<file path="config.mk">
export PLATFORM = asap7
export DESIGN_NAME = mul_div_unit
export DESIGN_NICKNAME = d
export VERILOG_FILES = /design/src/rtl/mul_div_unit.sv
export SDC_FILE = /design/constraint.sdc
export NUM_CORES = 2
export LEC_CHECK = 0
export BUFFER_PORTS_ARGS = -buffer_cell BUFx2_ASAP7_75t_R
export CORE_MARGIN = 3
export CORE_UTILIZATION = 40
export CORNER = BC
export DETAILED_ROUTE_END_ITERATION = 8
export GPL_TIMING_DRIVEN = 0
export PLACE_DENSITY = 0.58
export SLEW_MARGIN = 10
export SYNTH_ARGS = -nofsm -noshare
export SYNTH_HDL_FRONTEND = slang
export SYNTH_SLANG_ARGS = --single-unit
</file>
<file path="constraint.sdc">
# times in ps, capacitances in fF
create_clock -name clk -period 1380 [get_ports clk]
set_input_delay 69 -clock clk [delete_from_list [all_inputs] [get_ports clk]]
set_output_delay 69 -clock clk [all_outputs]
set_load 0.5 [all_outputs]
</file>
<file path="src/rtl/mul_div_unit.sv">
// Multi-cycle MIPS multiply/divide unit owning HI/LO: fixed-latency multiply,
// restoring radix-2 divide, and MTHI/MTLO moves while idle.
module mul_div_unit #(
  parameter int WIDTH   = 32,
  parameter int MUL_LAT = 4
) (
  input  logic             clk,
  input  logic             rst,
  input  logic             start,
  input  logic [1:0]       op,
  input  logic [WIDTH-1:0] a,
  input  logic [WIDTH-1:0] b,
  input  logic             mthi,
  input  logic             mtlo,
  input  logic [WIDTH-1:0] wdata,
  output logic             busy,
  output logic             done,
  output logic [WIDTH-1:0] hi,
  output logic [WIDTH-1:0] lo
);
  localparam int CW = $clog2(WIDTH + MUL_LAT + 1);

  typedef enum logic [2:0] {IDLE, MUL, DIV_PREP, DIV_ITER, DIV_FIX} state_t;
  state_t state, state_nx;

  logic [CW-1:0]      cnt;
  logic               uns;
  logic [WIDTH-1:0]   a_r, b_r;
  logic [WIDTH-1:0]   quo, dvs, rem;
  logic               q_neg, r_neg, dz, ovf;
  logic [2*WIDTH-1:0] a_ext, b_ext, prod;
  logic [WIDTH:0]     rem_sh, rem_sub;
  logic               ge;
  logic [WIDTH-1:0]   rem_nx;
  logic               mul_last, iter_last, sgn;

  assign busy      = (state != IDLE);
  assign mul_last  = (cnt == CW'(MUL_LAT - 1));
  assign iter_last = (cnt == CW'(WIDTH - 1));
  assign sgn       = ~uns;

  // Product is taken from the latched operands, so a/b may change in flight.
  always_comb begin
    a_ext = uns ? {{WIDTH{1'b0}}, a_r} : {{WIDTH{a_r[WIDTH-1]}}, a_r};
    b_ext = uns ? {{WIDTH{1'b0}}, b_r} : {{WIDTH{b_r[WIDTH-1]}}, b_r};
    prod  = a_ext * b_ext;
  end

  // One restoring step: shift in next dividend bit, subtract if it fits.
  always_comb begin
    rem_sh  = {rem, quo[WIDTH-1]};
    rem_sub = rem_sh - {1'b0, dvs};
    ge      = (rem_sh >= {1'b0, dvs});
    rem_nx  = ge ? rem_sub[WIDTH-1:0] : rem_sh[WIDTH-1:0];
  end

  always_ff @(posedge clk) begin
    if (rst) state <= IDLE;
    else     state <= state_nx;
  end

  always_comb begin
    state_nx = state;
    case (state)
      IDLE:     if (start) state_nx = op[1] ? DIV_PREP : MUL;
      MUL:      if (mul_last) state_nx = IDLE;
      DIV_PREP: state_nx = DIV_ITER;
      DIV_ITER: if (iter_last) state_nx = DIV_FIX;
      DIV_FIX:  state_nx = IDLE;
      default:  state_nx = IDLE;
    endcase
  end

  always_ff @(posedge clk) begin
    if (rst) begin
      done  <= 1'b0;
      hi    <= '0;
      lo    <= '0;
      cnt   <= '0;
      uns   <= 1'b0;
      a_r   <= '0;
      b_r   <= '0;
      quo   <= '0;
      dvs   <= '0;
      rem   <= '0;
      q_neg <= 1'b0;
      r_neg <= 1'b0;
      dz    <= 1'b0;
      ovf   <= 1'b0;
    end else begin
      done <= 1'b0;
      case (state)
        IDLE: begin
          if (start) begin
            a_r <= a;
            b_r <= b;
            uns <= op[0];
            cnt <= '0;
          end else begin
            if (mthi) hi <= wdata;
            if (mtlo) lo <= wdata;
          end
        end
        MUL: begin
          cnt <= cnt + 1'b1;
          if (mul_last) begin
            hi   <= prod[2*WIDTH-1:WIDTH];
            lo   <= prod[WIDTH-1:0];
            done <= 1'b1;
            cnt  <= '0;
          end
        end
        DIV_PREP: begin
          quo   <= (sgn && a_r[WIDTH-1]) ? -a_r : a_r;
          dvs   <= (sgn && b_r[WIDTH-1]) ? -b_r : b_r;
          q_neg <= sgn && (a_r[WIDTH-1] ^ b_r[WIDTH-1]);
          r_neg <= sgn && a_r[WIDTH-1];
          dz    <= (b_r == '0);
          ovf   <= sgn && (a_r == {1'b1, {(WIDTH-1){1'b0}}}) && (b_r == '1);
          rem   <= '0;
          cnt   <= '0;
        end
        DIV_ITER: begin
          quo <= {quo[WIDTH-2:0], ge};
          rem <= rem_nx;
          cnt <= iter_last ? '0 : cnt + 1'b1;
        end
        DIV_FIX: begin
          done <= 1'b1;
          if (dz) begin
            lo <= '1;
            hi <= a_r;
          end else if (ovf) begin
            lo <= {1'b1, {(WIDTH-1){1'b0}}};
            hi <= '0;
          end else begin
            lo <= q_neg ? -quo : quo;
            hi <= r_neg ? -rem : rem;
          end
        end
        default: ;
      endcase
    end
  end
endmodule

</file>
; After elaboration in Yosys (flattened, before gate mapping)
; Cells that the tools add are included.
[op_classes]
n_mul = 1
n_bitwise = 2
n_mux = 32
n_eq_ne = 14
reduce_logical = 16
n_addsub = 6
order_cmp = 1
[op_table]
columns = operator, count
row1 = 2-to-1 mux 32 bit, 15
row2 = case mux 32 bit (3 select lines), 2
row3 = 2-to-1 mux 64 bit, 2
row4 = negator 32 bit, 4
row5 = case mux 32 bit (2 select lines), 2
row6 = "== test 32 bit, second input constant", 2
row7 = multiplier 64 x 64 -> 64 bit, 1
row8 = >= comparator 33 x 32 -> 1 bit, 1
row9 = zero test 32 bit, 1
row10 = subtractor 32 bit, 1
row11 = case mux 6 bit (4 select lines), 1
row12 = 2-to-1 mux 6 bit, 3
row13 = "!= test 2 bit, second input constant", 6
row14 = case mux 3 bit (4 select lines), 1
row15 = 2-to-1 mux 3 bit, 3
row16 = AND reduction 4 bit, 2
row17 = "adder 6 x 1 -> 6 bit, second input constant", 1
row18 = "== test 3 x 2 -> 1 bit, second input constant", 2
row19 = "== test 6 x 2 -> 1 bit, second input constant", 1
row20 = "== test 6 x 5 -> 1 bit, second input constant", 1
row21 = nonzero test 3 bit, 2
row22 = logical AND 1 bit, 5
row23 = AND reduction 2 bit, 2
row24 = nonzero test 4 bit, 1
row25 = 10 further kinds, 10
[word_totals]
regBits = 239
elab_cells = 87

; Logic depth before layout (Yosys ltp)
[logic_depth]
word_depth = 5
ltp_mapped = 41
depth_no_buf = 36

; Worst setup path after synthesis
; No wires, ideal clock.
[synth_timing]
path_type = reg2reg
startpoint = register b_r[31]
endpoint = register hi[31]
t_required_ps = 1364.8
arrival_time_ps = 1037.7
path_stages_with_launch = 36
setup_ps = 15.2
path_buffers = 4
path_slack_ps = 327.1
path_cell_list = DFFHQNx1 -> BUFx2 -> INVx1 -> NAND2x1 -> BUFx2 -> BUFx2 -> BUFx2 -> NOR2x1 -> FAx1 -> XOR2x2 -> XNOR2x2 -> FAx1 -> FAx1 -> FAx1 -> FAx1 -> INVx1 -> FAx1 -> FAx1 -> FAx1 -> INVx1 -> FAx1 -> XNOR2x2 -> XNOR2x2 -> XNOR2x2 -> XNOR2x2 -> XNOR2x2 -> XNOR2x2 -> XNOR2x2 -> XNOR2x2 -> XNOR2x2 -> XNOR2x2 -> XNOR2x2 -> XNOR2x2 -> XNOR2x2 -> AO21x1 -> AND3x2
[synth_via]
elab_chain_len = 4
[synth_lines]
columns = item, line_no
row1 = "start, declared", 28  ; logic [WIDTH-1:0] a_r, b_r;
row2 = "start signal, assigned", 82  ; b_r <= '0;
row3 = "start signal, assigned", 96  ; b_r <= b;
row4 = 2-to-1 mux 64 bit, 45  ; b_ext = uns ? {{WIDTH{1'b0}}, b_r} : {{WIDTH{b_r[WIDTH-1]}}, b_r};
row5 = multiplier 64 x 64 -> 64 bit, 46  ; prod = a_ext * b_ext;
row6 = 2-to-1 mux 32 bit, 106  ; if (mul_last) begin
row7 = case mux 32 bit (3 select lines), 92  ; case (state)
row8 = "end signal, assigned", 100  ; if (mthi) hi <= wdata;
row9 = "end signal, assigned", 107  ; hi <= prod[2*WIDTH-1:WIDTH];
row10 = "end signal, assigned", 132  ; hi <= a_r;
row11 = "end, declared", 18  ; output logic [WIDTH-1:0] hi,
; No other way between the ends. The select of a mux whose other input is x is not followed.
; A chain may end at the register's enable or synchronous reset.

; Worst setup path after layout
; Ends and elaborated chain as after synthesis.

==> run_results.csv <==
group,metric,value,unit
floorplanning,number_of_i_o_pins,169,
synth,synth_top_area_share,27.5,%
worst_hold_path,hold_path_end,"a_r[29]",
power,vdd_drop_max,12.3,mV
worst_setup_path,r2r.worst_path.cells,35,
drt,avgRoutedWirePerCell,3.59,um
drt,dr_iter_0_viols,1718,
finish,multi_input_area,695,um2
clock_network,clk_root_buffer_cell,"BUFx16f",
synth,synthesis.nets,9602,
worst_setup_path,reg_to_reg_slack_setup,149,ps
worst_setup_path,critical_path.n_buffers_inverters,7,
clock_network,numCtsBuffers,15,
placed_design,place_area,928,um2
worst_setup_path,wp_data_arrival,1284,ps
global_route,first_global_vias,62100,
finish,layout-drive-gt1-share,29.8,%
global_route,grt_util_all_layers,13.1,%
synth,synthesis.instances,8281,
synth,yosysSeqAreaShare,7.72,%
worst_setup_path,critical_setup_path_class,"flip-flop to flip-flop",
synth,synthDistinctLibCells,47,
global_route,remaining_overflow_grt,0,
clock_network,insertion_delay,66,ps
synth,synthesis.area_per_instance,0.109,um2
run,cap_viol_max_count,0,
floorplanning,fp-row-count,175,
sta,clock-skew-final,7.98,ps
drt,route.antenna.remaining_nets,0,
worst_setup_path,worst_setup_sp_type,"flip-flop",
synth,synth.area.top_cells,"FAx1 (28%), INVx1 (11%), NOR2x1 (9.9%)",
finish,finalNetCount,9789,
worst_setup_path,crit_slowest_cell,"FAx1",
drt,drc,0,
global_route,grt_max_degree,26,
finish,antenna_cells_inserted,0,
worst_setup_path,worst_path_largest_cell_delay,100,ps
worst_setup_path,cell_repeated_most_along_the_worst_path,"XNOR2x2",
sta,maxSlewViolCount,0,
synth,synth_most_common_cell,"INVx1",
sta,fin_crit_sh,89.2,%
clock_network,ctsResizeCount,0,
floorplanning,fp.dieW,53.5,um
sta,final_critical_path_setup_slack,149,ps
clock_network,holdBufCountCts,0,
clock_network,ctsLongestPathBuffers,3,
sta,slew_headroom,50.0,%
worst_setup_path,required_time_reported_for_the_critical_path_endpoint,1434,ps
drt,drt-vias-per-instance,7.92,
worst_hold_path,hold_class,"input pin to flip-flop",
synth,synth.yosys.warnings,1,
sta,worstMarginPinSlew,160,ps
worst_setup_path,setup.worst_path.end_class,"flip-flop",
finish,register_area,69.7,um2
sta,timing.setup.tns,0,ps
worst_hold_path,whs_path_depth,2,
placed_design,detailed_place_hpwl,27500,um
finish,area.growth.synth_to_final,3.85,%
clock_network,cts_max_level,1,
worst_setup_path,crit-reg2reg-capture,"hi[31]",
floorplanning,design.die.area,0.00286,mm2
synth,yosys_most_used_dff,"DFFHQNx1",
placed_design,placement.setup.worst_slack,167,ps
synth,synth_async_sr_flop_share,0,%
sta,hold_viol_final,0,
finish,final_cells,8915,
clock_network,cts_tree,"built",
synth,synth_register_bits,239,
placed_design,gp_congestion,0.697,
placed_design,placed_cells_incl_taps,8887,
synth,post_synth_instance_area,903,um2
synth,synth_area_leader_cell,"FAx1",
sta,period_minus_slack,1231,ps
floorplanning,initial_core_util,40.3,%
worst_hold_path,hold_start,"a[29]",
worst_setup_path,maximum_net_fanout_on_the_critical_path,10,
power,leakage,693,nW
sta,fmax,0.813,GHz
clock_network,cts.repair_timing.setup_buffer_count,0,
drt,wirelength,32000,um
status,outcome,"complete, no violations",
clock_network,clkSlewWorstSetupHoldPaths,20,ps
placed_design,numPortBuffers,167,
drt,vias,70600,
finish,fillerInstances,12000,
sta,whs,23.6,ps
floorplanning,die_height,53.5,um
power,power.density_cell_area,9910,mW/mm2
floorplanning,area_inside_the_core_boundary,0.00224,mm2
clock_network,tritoncts_sinks,239,
finish,fin_area,938,um2
worst_setup_path,r2r_start,"b_r[31]",
sta,rsz0062_at_grt,"no",
global_route,wire_length_of_the_first_global_routing_pass,44000,um
sta,setup-violations-final,0,
worst_setup_path,family_of_cells_with_the_greatest_summed_delay_on_the_critical_path,"adder cells",
drt,firstDrtPassIters,4,
synth,synth_top_cells_by_count,"INVx1 (2,320), FAx1 (1,218), NOR2x1 (1,023)",
[layout make-up]
cell class	instances	share of cell area, %
well taps	438	1.36
flip-flops and latches	239	7.43
plain buffers	498	3.89
repair buffers	170	1.38
clock buffers	23	0.871
multi-input cells	5222	74.1
inverters	2322	10.8
clock inverters	3	0.0902
[per-stage QoR]
step	power [mW]	util, %
2_1_floorplan	7.81	-
3_3_place_gp	8.95	41.4
3_5_place_dp	8.97	41.4
4_1_cts	9.26	41.8
5_1_grt	9.63	41.8
6_report	9.30	41.8
[worst register-to-register path: cells and delay by family (launching register included)]
family	cells	stage delay, ps
AO/OA/AOI/OAI	1	13
XOR/XNOR	15	378
adder cells (fa/ha/maj)	9	490
buffers and inverters	7	215
flip-flops	1	37
AND/OR/NAND/NOR	3	88
[metal layers]
metal  up-vias  track usage (%)  routed length, um
M1       22000                -                  -
M2       41300             28.8              10100
M3        6639             25.5              14800
M4         665             6.61               5750
M5          30             3.05               1290
M6          12          0.00641                 11
M7           -            0.214                 60
[layout by cell type (no fill, tap or decap), drive strengths merged, types with 11 or more instances in the layout]
master | Yosys | layout
FA | 1218 | 1218
BUF | 498 | 691
NAND2 | 250 | 250
AO22 | 33 | 33
AOI211 | 15 | 15
OA211 | 153 | 153
MAJ | 208 | 208
OAI21 | 60 | 60
DFFHQN | 239 | 239
NOR2 | 1023 | 1023
AND2 | 216 | 216
AND4 | 31 | 31
AND5 | 18 | 18
AO221 | 68 | 68
OR4 | 18 | 18
OA21 | 166 | 166
AO32 | 11 | 11
OR3 | 143 | 143
INV | 2322 | 2323
XOR2 | 277 | 277
XNOR2 | 569 | 569
OR2 | 223 | 223
AO21 | 250 | 250
OAI22 | 37 | 37
AOI21 | 57 | 57
OA31 | 11 | 11
AND3 | 129 | 129
[how the worst max path moves through the flow]
| stage | slack (ps) | from | cells after the start | end |
|---|---|---|---|---|
| after global routing | 124 | b_r[31] | 35 | hi[31] |
| after CTS | 170 | b_r[31] | 35 | hi[31] |
| after global placement | 175 | b_r[31] | 35 | hi[31] |
| final | 149 | b_r[31] | 35 | hi[31] |
| after floorplan | 327 | b_r[31] | 35 | hi[31] |
| after detailed placement | 167 | b_r[31] | 35 | hi[31] |
[flip-flops by register name, summed over array words and instances (netlist names)]
register / flops
state: 3
dvs: 32
lo: 32
q_neg: 1
done: 1
dz: 1
hi: 32
b_r: 32
uns: 1
quo: 32
rem: 32
cnt: 6
ovf: 1
a_r: 32
r_neg: 1
[power breakdown]
part | leakage (nW) | internal, mW | switching, mW
sequential | 38.9 | 0.333 | 0.0372
combinational | 645 | 3.86 | 4.78
clock | 8.80 | 0.179 | 0.112
[logic make-up (layout without fill, tap and decap cells)]
group | after synthesis | in the layout | share of synthesized area [%]
XOR/XNOR | 846 | 846 | 15.0
flip-flops | 239 | 239 | 7.72
adder cells (fa/ha/maj) | 1426 | 1426 | 30.5
buffers and inverters | 2820 | 3016 | 15.3
AO/OA/AOI/OAI | 886 | 886 | 11.2
AND/OR/NAND/NOR | 2064 | 2064 | 20.2
No activity file was read; power rests on OpenSTA's default activity.
